### config.mk
export PLATFORM = asap7
export DESIGN_NAME = pkt_addr_gen_flat
export DESIGN_NICKNAME = d
export VERILOG_FILES = /design/src/rtl/pkt_addr_gen_if.sv /design/src/rtl/pkt_addr_gen.sv /design/src/flat_wrapper.sv
export SDC_FILE = /design/constraint.sdc
export NUM_CORES = 1
export LEC_CHECK = 0
export BUFFER_PORTS_ARGS = -buffer_cell BUFx2_ASAP7_75t_R
export CAP_MARGIN = 20
export CORE_MARGIN = 0.75
export CORE_UTILIZATION = 62
export CORNER = TC
export DETAILED_ROUTE_END_ITERATION = 8
export PLACE_DENSITY_LB_ADDON = 0.1
export SLEW_MARGIN = 20
export SYNTH_ARGS = -nofsm -noshare
export SYNTH_HDL_FRONTEND = slang
export SYNTH_SLANG_ARGS = --single-unit
### constraint.sdc
# times in ps, capacitances in fF
create_clock -name clk -period 530 [get_ports clk]
set_input_delay 106 -clock clk [delete_from_list [all_inputs] [get_ports clk]]
set_output_delay 106 -clock clk [all_outputs]
set_load 3 [all_outputs]
### src/rtl/pkt_addr_gen_if.sv
// Beat, address and descriptor handshakes of the TX buffer address generator.
// The slave side is the generator; the master side is the stream source/sinks.
interface pkt_addr_gen_if #(
    parameter int ADDR_WIDTH = 12
);
    logic                  s_tvalid;
    logic                  s_tlast;
    logic                  s_tready;
    logic [ADDR_WIDTH-1:0] o_addr_data;
    logic                  o_addr_valid;
    logic                  i_addr_ready;
    logic [15:0]           o_len_bytes;
    logic                  o_len_trunc;
    logic                  o_len_valid;
    logic                  i_len_ready;

    modport master (
        output s_tvalid, s_tlast, i_addr_ready, i_len_ready,
        input  s_tready, o_addr_data, o_addr_valid,
        input  o_len_bytes, o_len_trunc, o_len_valid
    );

    modport slave (
        input  s_tvalid, s_tlast, i_addr_ready, i_len_ready,
        output s_tready, o_addr_data, o_addr_valid,
        output o_len_bytes, o_len_trunc, o_len_valid
    );
endinterface

### src/rtl/pkt_addr_gen.sv
// Per-beat buffer address generator for outbound packets, with a length
// descriptor per packet and a credit limit on packets resident in the buffer.
module pkt_addr_gen #(
    parameter int ADDR_WIDTH      = 12,
    parameter int BUS_WIDTH       = 32,
    parameter int BASE_ADDR       = 0,
    parameter int BUF_BYTES       = 2048,
    parameter int MAX_OUTSTANDING = 4
) (
    input  logic                               clk,
    input  logic                               reset_n,
    pkt_addr_gen_if.slave                      bus,
    input  logic                               i_pkt_consumed,
    output logic [$clog2(MAX_OUTSTANDING):0]   o_outstanding
);
    localparam int CW = $clog2(MAX_OUTSTANDING) + 1;
    localparam logic [15:0] BEAT = 16'(BUS_WIDTH / 8);
    localparam logic [15:0] BUFB = 16'(BUF_BYTES);
    localparam logic [CW-1:0] MAXO = CW'(MAX_OUTSTANDING);
    localparam logic [ADDR_WIDTH-1:0] BASE = ADDR_WIDTH'(BASE_ADDR);

    typedef enum logic {IDLE, BODY} state_t;

    state_t                state;
    state_t                state_nx;
    logic [15:0]           offset;
    logic [15:0]           offset_nx;
    logic                  trunc;
    logic                  out_free;
    logic                  len_free;
    logic                  credit_ok;
    logic                  accept;
    logic                  room;
    logic                  emit;
    logic                  inc;
    logic                  dec;
    logic [ADDR_WIDTH-1:0] addr_nx;

    // Handshake qualification and next-state decode.
    always_comb begin
        state_nx  = state;
        out_free  = !bus.o_addr_valid || bus.i_addr_ready;
        len_free  = !bus.o_len_valid || bus.i_len_ready;
        credit_ok = (state == BODY) || (o_outstanding < MAXO);
        bus.s_tready = out_free && credit_ok && (!bus.s_tlast || len_free);
        accept    = bus.s_tvalid && bus.s_tready;
        room      = (state == IDLE) || (offset < BUFB);
        emit      = accept && room;
        offset_nx = offset;
        addr_nx   = BASE;
        inc       = 1'b0;
        dec       = i_pkt_consumed && (o_outstanding != '0);
        case (state)
            IDLE: begin
                offset_nx = BEAT;
                addr_nx   = BASE;
                inc       = accept;
                if (accept && !bus.s_tlast)
                    state_nx = BODY;
            end
            BODY: begin
                addr_nx = BASE + ADDR_WIDTH'(offset);
                if (room)
                    offset_nx = offset + BEAT;
                if (accept && bus.s_tlast)
                    state_nx = IDLE;
            end
            default: state_nx = IDLE;
        endcase
    end

    // Packet state register.
    always_ff @(posedge clk or negedge reset_n) begin
        if (!reset_n)
            state <= IDLE;
        else
            state <= state_nx;
    end

    // Byte offset within the packet and sticky overflow flag.
    always_ff @(posedge clk or negedge reset_n) begin
        if (!reset_n) begin
            offset <= '0;
            trunc  <= 1'b0;
        end else if (accept) begin
            offset <= offset_nx;
            if (bus.s_tlast)
                trunc <= 1'b0;
            else if (!room)
                trunc <= 1'b1;
        end
    end

    // Address output register; holds while stalled.
    always_ff @(posedge clk or negedge reset_n) begin
        if (!reset_n) begin
            bus.o_addr_valid <= 1'b0;
            bus.o_addr_data  <= '0;
        end else if (emit) begin
            bus.o_addr_valid <= 1'b1;
            bus.o_addr_data  <= addr_nx;
        end else if (bus.i_addr_ready) begin
            bus.o_addr_valid <= 1'b0;
        end
    end

    // Length descriptor register, loaded on the last beat of a packet.
    always_ff @(posedge clk or negedge reset_n) begin
        if (!reset_n) begin
            bus.o_len_valid <= 1'b0;
            bus.o_len_bytes <= '0;
            bus.o_len_trunc <= 1'b0;
        end else if (accept && bus.s_tlast) begin
            bus.o_len_valid <= 1'b1;
            bus.o_len_bytes <= offset_nx;
            bus.o_len_trunc <= (state == BODY) && (trunc || !room);
        end else if (bus.i_len_ready) begin
            bus.o_len_valid <= 1'b0;
        end
    end

    // Credit counter of packets held in the buffer.
    always_ff @(posedge clk or negedge reset_n) begin
        if (!reset_n)
            o_outstanding <= '0;
        else if (inc && !dec)
            o_outstanding <= o_outstanding + 1'b1;
        else if (dec && !inc)
            o_outstanding <= o_outstanding - 1'b1;
    end
endmodule

### src/flat_wrapper.sv
// flat-port wrapper written by rule: the top's interface ports become plain ports
module pkt_addr_gen_flat 
#(
    parameter int ADDR_WIDTH      = 12,
    parameter int BUS_WIDTH       = 32,
    parameter int BASE_ADDR       = 0,
    parameter int BUF_BYTES       = 2048,
    parameter int MAX_OUTSTANDING = 4
)
  (clk, reset_n, i_pkt_consumed, o_outstanding, bus_s_tvalid, bus_s_tlast, bus_i_addr_ready, bus_i_len_ready, bus_s_tready, bus_o_addr_data, bus_o_addr_valid, bus_o_len_bytes, bus_o_len_trunc, bus_o_len_valid);
  pkt_addr_gen_if #(.ADDR_WIDTH(ADDR_WIDTH)) bus_i ();
  input  logic clk;
  input  logic reset_n;
  input  logic i_pkt_consumed;
  output logic [$clog2(MAX_OUTSTANDING):0] o_outstanding;
  input wire logic [$bits(bus_i.s_tvalid)-1:0] bus_s_tvalid;
  input wire logic [$bits(bus_i.s_tlast)-1:0] bus_s_tlast;
  input wire logic [$bits(bus_i.i_addr_ready)-1:0] bus_i_addr_ready;
  input wire logic [$bits(bus_i.i_len_ready)-1:0] bus_i_len_ready;
  output wire logic [$bits(bus_i.s_tready)-1:0] bus_s_tready;
  output wire logic [$bits(bus_i.o_addr_data)-1:0] bus_o_addr_data;
  output wire logic [$bits(bus_i.o_addr_valid)-1:0] bus_o_addr_valid;
  output wire logic [$bits(bus_i.o_len_bytes)-1:0] bus_o_len_bytes;
  output wire logic [$bits(bus_i.o_len_trunc)-1:0] bus_o_len_trunc;
  output wire logic [$bits(bus_i.o_len_valid)-1:0] bus_o_len_valid;
  assign bus_i.s_tvalid = bus_s_tvalid;
  assign bus_i.s_tlast = bus_s_tlast;
  assign bus_i.i_addr_ready = bus_i_addr_ready;
  assign bus_i.i_len_ready = bus_i_len_ready;
  assign bus_s_tready = bus_i.s_tready;
  assign bus_o_addr_data = bus_i.o_addr_data;
  assign bus_o_addr_valid = bus_i.o_addr_valid;
  assign bus_o_len_bytes = bus_i.o_len_bytes;
  assign bus_o_len_trunc = bus_i.o_len_trunc;
  assign bus_o_len_valid = bus_i.o_len_valid;
  pkt_addr_gen #(.ADDR_WIDTH(ADDR_WIDTH), .BUS_WIDTH(BUS_WIDTH), .BASE_ADDR(BASE_ADDR), .BUF_BYTES(BUF_BYTES), .MAX_OUTSTANDING(MAX_OUTSTANDING)) u_core (.clk(clk), .reset_n(reset_n), .bus(bus_i), .i_pkt_consumed(i_pkt_consumed), .o_outstanding(o_outstanding));
endmodule
Word level (Yosys, flattened, before mapping) --
Cells that the tools add are included.
Word-level totals: bits of input ports 7, latch bits 0, word-level logic and storage cells 58, output and inout port bits 35, ROM bits 0, memories kept 0, flip-flop bits (word level) 52, RAM bits 0
Cells by class: reductions and logical operators 27, add/sub/neg operators 3, divide/modulo/power cells 0, multiplexer cells 15, multiply operators 0, magnitude comparators 2, bitwise logic cells 1, equality and inequality tests 1, shifts and indexed selects 0
Operators by type and width (count):
- case mux 16 bit (2 select lines) | 1
- case mux 12 bit (2 select lines) | 1
- adder 16 x 3 -> 16 bit, second input constant | 1
- < comparator 16 x 12 -> 1 bit, second input constant | 1
- 2-to-1 mux 16 bit | 1
- logical AND 1 bit | 10
- 2-to-1 mux 1 bit | 9
- zero test 1 bit | 6
- logical OR 1 bit | 6
- 2-to-1 mux 3 bit | 2
- nonzero test 2 bit | 3
- adder 3 x 1 -> 3 bit, second input constant | 1
- < comparator 3 bit, second input constant | 1
- nonzero test 3 bit | 1
- subtractor 3 x 1 -> 3 bit, second input constant | 1
- != test 2 bit, second input constant | 1
- case mux 1 bit (2 select lines) | 1
- AND reduction 2 bit | 1
- NOT 1 bit | 1

Longest topological paths before layout --
Gate-level depths: netlist of the first run.
depth in word-level cells 10, depth in mapped cells 7, mapped depth without buffers 5

Worst setup path after synthesis of the first run --
OpenSTA, ideal clock, no wires.
path type input-to-output, start input port bus_i_len_ready, end output port bus_s_tready, path buffers 1, slack 216.6 ps, required time 424.0 ps, stages on the path 4, arrival time 207.4 ps, cells stage by stage NOR2x1 -> AO221x1 -> INVx1 -> BUFx2
Between the ends: cells in the longest elaborated chain, start to end 3
RTL lines:
- start: declaration | RTL line flat_wrapper.sv:19 | input wire logic [$bits(bus_i.i_len_ready)-1:0] bus_i_len_ready;
- logical OR 1 bit | RTL line pkt_addr_gen.sv:43 | len_free = !bus.o_len_valid || bus.i_len_ready;
- logical OR 1 bit | RTL line pkt_addr_gen.sv:45 | bus.s_tready = out_free && credit_ok && (!bus.s_tlast || len_free);
- logical AND 1 bit | RTL line pkt_addr_gen.sv:45
- end: declaration | RTL line flat_wrapper.sv:20 | output wire logic [$bits(bus_i.s_tready)-1:0] bus_s_tready;
Every way passes these cells.

Final worst setup path of the first run --
start register u_core.o_outstanding[2], end output port bus_s_tready
Between the ends: cells in the longest elaborated chain, start to end 4
RTL lines:
- start: declaration | RTL line pkt_addr_gen.sv:14 | output logic [$clog2(MAX_OUTSTANDING):0] o_outstanding
- start signal: assignment | RTL line pkt_addr_gen.sv:127 | o_outstanding <= o_outstanding + 1'b1;
- start signal: assignment | RTL line pkt_addr_gen.sv:129 | o_outstanding <= o_outstanding - 1'b1;
- < comparator 3 bit | RTL line pkt_addr_gen.sv:44 | credit_ok = (state == BODY) || (o_outstanding < MAXO);
- logical OR 1 bit | RTL line pkt_addr_gen.sv:44
- logical AND 1 bit (2 in series) | RTL line pkt_addr_gen.sv:45
Every way passes these cells.

==> flow_summary.ini, run 1 <==
[final_layout]
syn2layout_area_growth_pct = 15.4
final_cells = 426
final_area_um2 = 47.1
final_layout_size_suffix_gt1_share_pct = 26.1
fin_util_pct = 74.2
fin_nets = 374
antenna_cells = 0

[routing]
drt_wl_total_um = 741
wl_m2_um = 262
vias_per_cell = 6.90
drtIter0Drc = 72
wl_m3_um = 375
vias = 2939
routed.top_layer = M5
wl_per_cell_um = 1.74
final_antenna_net_count = 0
wl_m4_um = 73
first_pass_iters = 4
drc = 0

[global_route]
grt.overflow.total = 0
first_global_vias = 2681
grtUsageTotal_pct = 10.7
grt_pass1_wl_um = 1230
grt_start_max_net_pins = 53

[floorplan]
die-area_um2 = 92.4
core_um2 = 63.4
rows = 29
die_w_um = 9.61
pin_count = 42
die-height_um = 9.61
initial_utilization_pct = 64.3

[synthesis]
ys_types = 33
yosys.area.top_type_share_pct = 48.3
synthTopCellsByCount = DFFASRHQNx1, INVx1, NOR2x1
seq_area_frac_synth_pct = 48.3
ys_warn_count = 1
syn-cell-area_um2 = 40.8
synth-seq-cells = 52
synth_top_flop_cell = DFFASRHQNx1
synth-async-reset-ratio_pct = 100
syn_area_per_cell_um2 = 0.143
synth.most_common_cell = DFFASRHQNx1
synth.top_cells.by_area = DFFASRHQNx1, INVx1, NOR2x1
syn_inst = 285
yosysTopAreaCell = DFFASRHQNx1

[critical_path]
crit_end = bus_s_tready
cp.arrival_ps = 291
r2r_start = u_core.state$_DFF_PN0_
critical_path_required_ps = 424
path_class = reg -> out
start_kind = flip-flop
worst_r2r_path_depth = 4
startpoint = u_core.o_outstanding[2]$_DFFE_PN0P_
r2r_slack_ps = 145
worst_setup_path_end_kind = output port
r2r-end = u_core.bus.o_len_bytes[2]$_DFFE_PN0P_
critPathMaxFanout = 11

[job]
cap_violations = 0

[sta]
fin_crit_ps = 397
worst_clock_skew_ps = 6.41
hold_viol = 0
setup_viol_count_final = 0
fin_hold_ws_ps = 56.1
rsz0062_at_grt = false
slew_headroom_pct = 30.1
worst_slew_pin_slew_ps = 224
clock.fmax_mhz = 2520
tns_ps = 0
timing.final.max_slew_violations = 0
timing.final.crit_share_pct = 74.8

[cts]
clock_latency_ps = 59
post-cts-setup-buffers = 0
cts_tree = built
htreeDepth = 2
ctsResizeCount = 0
clockBufferDepth = 2
root_buffer = BUFx2
cts_buffers = 5
clock-sinks = 52
clkTransAtPathRegs_ps = 46
cts_hold_buf = 0

[min_path]
hp-class = reg -> reg

[power_and_ir_drop]
vdd_drop_max_uv = 2150
powerDensity_nw_per_um2 = 8350
power.leakage_nw = 30.3

[placement]
dp_hpwl_um = 518
place_area_um2 = 46.3
port_buffers = 41
routabilityCongestion = 0.575
placed_cells = 418

[run_status]
outcome = complete, no violations
[logic make-up after synthesis]
group           count (synthesis)  share of synthesized area [%]
flops                          52                           48.3
xor+xnor                        3                           1.18
buf+inv                        69                           9.29
compound gates                 70                           20.4
other cells                     1                          0.107
simple gates                   90                           20.7
[metal layers]
layer	up-vias	track usage [%]
M5	0	3.68
M6	0	0
M7	-	0
M2	1609	24.3
M1	1080	-
M3	214	21.6
M4	36	3.06
[flip-flops by register name (all words and copies together), names as in the netlist]
| signal | flops |
|---|---|
| u_core.bus.o_len_bytes | 16 |
| u_core.offset | 16 |
| u_core.bus.o_addr_data | 12 |
| u_core.o_outstanding | 3 |
| u_core.bus.o_addr_valid | 1 |
| u_core.bus.o_len_trunc | 1 |
| u_core.bus.o_len_valid | 1 |
| u_core.state | 1 |
| u_core.trunc | 1 |
[power breakdown]
group	total [mW]	switching, mW	internal, mW
logic	0.171	0.0935	0.0773
registers	0.162	0.0272	0.135
clock network	0.0599	0.0368	0.0231
[worst min path at each step]
stage                                     startpoint                               endpoint  slack (ps)  depth (start not counted)
2_1_floorplan  u_core.bus.o_len_bytes[5]$_DFFE_PN0P_  u_core.bus.o_len_bytes[5]$_DFFE_PN0P_          55                          1
3_3_place_gp   u_core.bus.o_addr_data[0]$_DFFE_PN0P_  u_core.bus.o_addr_data[0]$_DFFE_PN0P_          57                          1
3_5_place_dp   u_core.bus.o_len_bytes[5]$_DFFE_PN0P_  u_core.bus.o_len_bytes[5]$_DFFE_PN0P_          58                          1
4_1_cts        u_core.bus.o_len_bytes[5]$_DFFE_PN0P_  u_core.bus.o_len_bytes[5]$_DFFE_PN0P_          56                          1
5_1_grt        u_core.bus.o_len_bytes[5]$_DFFE_PN0P_  u_core.bus.o_len_bytes[5]$_DFFE_PN0P_          59                          1
6_report       u_core.bus.o_len_bytes[5]$_DFFE_PN0P_  u_core.bus.o_len_bytes[5]$_DFFE_PN0P_          56                          1
[layout by cell type (no fill, tap or decap), drive strengths merged]
cell type / n
TIEHI: 52
OA211: 7
NAND2: 8
AO31: 2
NAND3: 1
INV: 51
NOR2: 22
AO221: 6
AND4: 13
AO32: 3
XNOR2: 3
AND5: 7
OA21: 16
OR2: 8
AO22: 1
AOI211: 3
OR5: 1
AND2: 7
AND3: 7
AO21: 14
AOI21: 5
OA31: 1
OAI21: 8
AOI22: 1
OR4: 4
OR3: 12
DFFASRHQN: 52
OAI22: 3
BUF: 50
[stage by stage]
step                      worst slack [ps]  total power, mW
after floorplan                        217            0.301
after global placement                 126            0.334
after detailed placement               121            0.336
after CTS                              135            0.393
after global routing                   120            0.408
final                                  133            0.393
[final cells by class]
cell class | count | area [µm²]
inverters | 50 | 2.19
fillers | 339 | 16.3
clock inverters | 1 | 0.0729
well taps | 58 | 1.69
repair buffers | 43 | 3.16
tie cells | 52 | 2.27
multi-input cells | 163 | 17.3
flip-flops and latches | 52 | 19.7
clock buffers | 7 | 0.714
[worst max-delay path, stage by stage, from the launching register on]
cell         delay (ps)
DFFASRHQNx1          83
INVx1                25
AO221x1              67
INVx1                25
BUFx2                30
Note: power is estimated with default switching activity, not from simulation.
==> run 2: changes to the inputs <==
- ABC_AREA: unset -> 1
- CORE_UTILIZATION: 62 -> 58
- clock period: 530 -> 366 ps (I/O delays scaled with it)
==> flow_summary.ini, run 2 <==
[critical_path]
cp.arrival_ps = 374
cpPeakStageDelay_ps = 112
critical_path_required_ps = 403
path_class = reg -> reg
cp_num_buf_inv = 2
crit_cells = 6
cp_cell_sequence = INVx11 > OAI22x1 > NOR3x2 > NAND2x2 > INVx4 > OAI22x1
timing.critical_path.mode_cell = OAI22x1
start_kind = flip-flop
slowest_stage = DFFASRHQNx1
critPathTopFamily = flip-flops
worst_setup_path_end_kind = flip-flop
r2r_start = u_core.state$_DFF_PN0_
critPathMaxFanout = 16
worst_r2r_path_depth = 6
startpoint = u_core.state$_DFF_PN0_

[synthesis]
yosys.area.top_type_share_pct = 50.9
synth.top_cells.by_area = DFFASRHQNx1, NOR2x1, INVx1
synth-async-reset-ratio_pct = 100
seq_area_frac_synth_pct = 50.9
synth-seq-cells = 52
synth_top_flop_cell = DFFASRHQNx1
synthTopCellsByCount = DFFASRHQNx1, INVx1, NOR2x1
yosysTopAreaCell = DFFASRHQNx1
syn_inst = 247
synth.most_common_cell = DFFASRHQNx1
ys_warn_count = 1
syn-cell-area_um2 = 38.7
ys_types = 33
syn_area_per_cell_um2 = 0.157

[cts]
post-cts-setup-buffers = 0
root_buffer = BUFx2
cts_tree = built
clockBufferDepth = 2
clkTransAtPathRegs_ps = 45
cts_buffers = 5
clock_latency_ps = 57
cts_hold_buf = 0
htreeDepth = 2
clock-sinks = 52
ctsResizeCount = 0

[routing]
vias_per_cell = 6.06
vias = 2438
drt_wl_total_um = 625
wl_per_cell_um = 1.55
final_antenna_net_count = 0
first_pass_iters = 2
drc = 0
drtIter0Drc = 33

[global_route]
grtUsageTotal_pct = 9.06
grt_pass1_wl_um = 1050
grt.overflow.total = 0
first_global_vias = 2237
grt_start_max_net_pins = 53

[final_layout]
antenna_cells = 0
syn2layout_area_growth_pct = 17.5
largestRegisters = u_core.bus.o_len_bytes x16, u_core.offset x16, u_core.bus.o_addr_data x12
final_cell_mix = DFFASRHQNx1, TIEHIx1, INVx1
fillers = 374
final_layout_size_suffix_gt1_share_pct = 23.4
final_cells = 402
fin_nets = 348

[sta]
worst_slew_pin_slew_ps = 229
worst_clock_skew_ps = 6.96
hold_viol = 0
timing.final.max_slew_violations = 0
fin_ws_ps = 28.2
slew_headroom_pct = 28.3
timing.final.crit_share_pct = 92.3
rsz0062_at_grt = false
clock.fmax_mhz = 2960
tns_ps = 0
fin_crit_ps = 338
setup_viol_count_final = 0

[power_and_ir_drop]
seq_power_share_pct = 38.6
cell_internal_pwr_mw = 0.370
combPwrFrac_pct = 49.6
powerDensity_nw_per_um2 = 14500
clock_power_share_pct = 11.9
power.switching_mw = 0.289
switching_share_pct = 43.9
power.leakage_nw = 27.3
total_power_mw = 0.659
vdd_drop_max_uv = 3010

[floorplan]
initial_utilization_pct = 58.6
rows = 30
core_um2 = 66.0
die_w_um = 9.67
pin_count = 42
die-area_um2 = 93.5
die-height_um = 9.67

[min_path]
min_path_cells = 2
min_from = bus_s_tlast
hp-class = in -> reg

[placement]
place_ws_ps = 34.9
dp_hpwl_um = 473
port_buffers = 41
routabilityCongestion = 0.534
placed_cells = 394

[job]
cap_violations = 0

[run_status]
outcome = complete, no violations
[run 2: cell types whose count changed after synthesis, moves of 8 or more]
cell and delta:
AND4x1 -12, AOI21x1 +13, OA21x2 -14, OR2x2 -8
BUFx2 -8
[run 2: cells by family (layout without fill, tap and decap cells)]
logic type	Yosys count	after routing	synth area share (%)
AOI/OAI and AO/OA	57	57	17.9
and+or+nand+nor	73	73	19.8
other	1	52	0.113
DFF	52	52	50.9
buffers and inverters	59	103	9.12
xor gates and xnor gates	5	5	2.15
[run 2: per-stage QoR]
step	hold WS, ps	util (%)	instance area [µm²]
after floorplan	52.0	-	40.9
after global placement	56.8	67.8	44.8
after detailed placement	56.5	67.8	44.8
after CTS	35.7	68.9	45.5
after global routing	33.2	68.9	45.5
final	35.5	68.9	45.5
[run 2: final cells by class]
class,count,area [µm²],area share (%)
Sequential cell,52,19.7,43.3
Multi-Input combinational cell,135,15.4,33.9
Inverter,52,2.48,5.45
Timing Repair Buffer,43,3.16,6.96
Tie cell,52,2.27,5.00
Clock buffer,8,0.685,1.51
Tap cell,60,1.75,3.85
[run 2: per-layer routing]
layer,global-route usage [%],vias to the layer above,wire [µm]
M2,22.2,1345,230
M7,0,-,0
M5,1.99,0,17
M1,-,907,-
M6,0,0,0
M4,2.27,32,67
M3,18.0,154,310
[run 2: power by group through the flow]
stage | registers, mW | clock network (mW) | logic [mW]
floorplan | 0.251 | 0 | 0.275
global placement | 0.260 | 0 | 0.324
detailed placement | 0.260 | 0 | 0.328
CTS | 0.254 | 0.0783 | 0.329
global route | 0.258 | 0.0835 | 0.345
finish | 0.254 | 0.0781 | 0.327
[run 2: path summary, 6_finish.rpt]
kind	endpoint	slack, ps
worst max-delay path	u_core.bus.o_len_bytes[8]$_DFFE_PN0P_	28
worst min-delay path	u_core.bus.o_len_valid$_DFFE_PN0P_	35
worst max register to register	u_core.bus.o_len_bytes[8]$_DFFE_PN0P_	28
worst min register to register	u_core.bus.o_len_bytes[0]$_DFFE_PN0P_	53
max in group asynchronous	u_core.offset[2]$_DFFE_PN0P_	262
min in group asynchronous	u_core.bus.o_len_bytes[13]$_DFFE_PN0P_	55
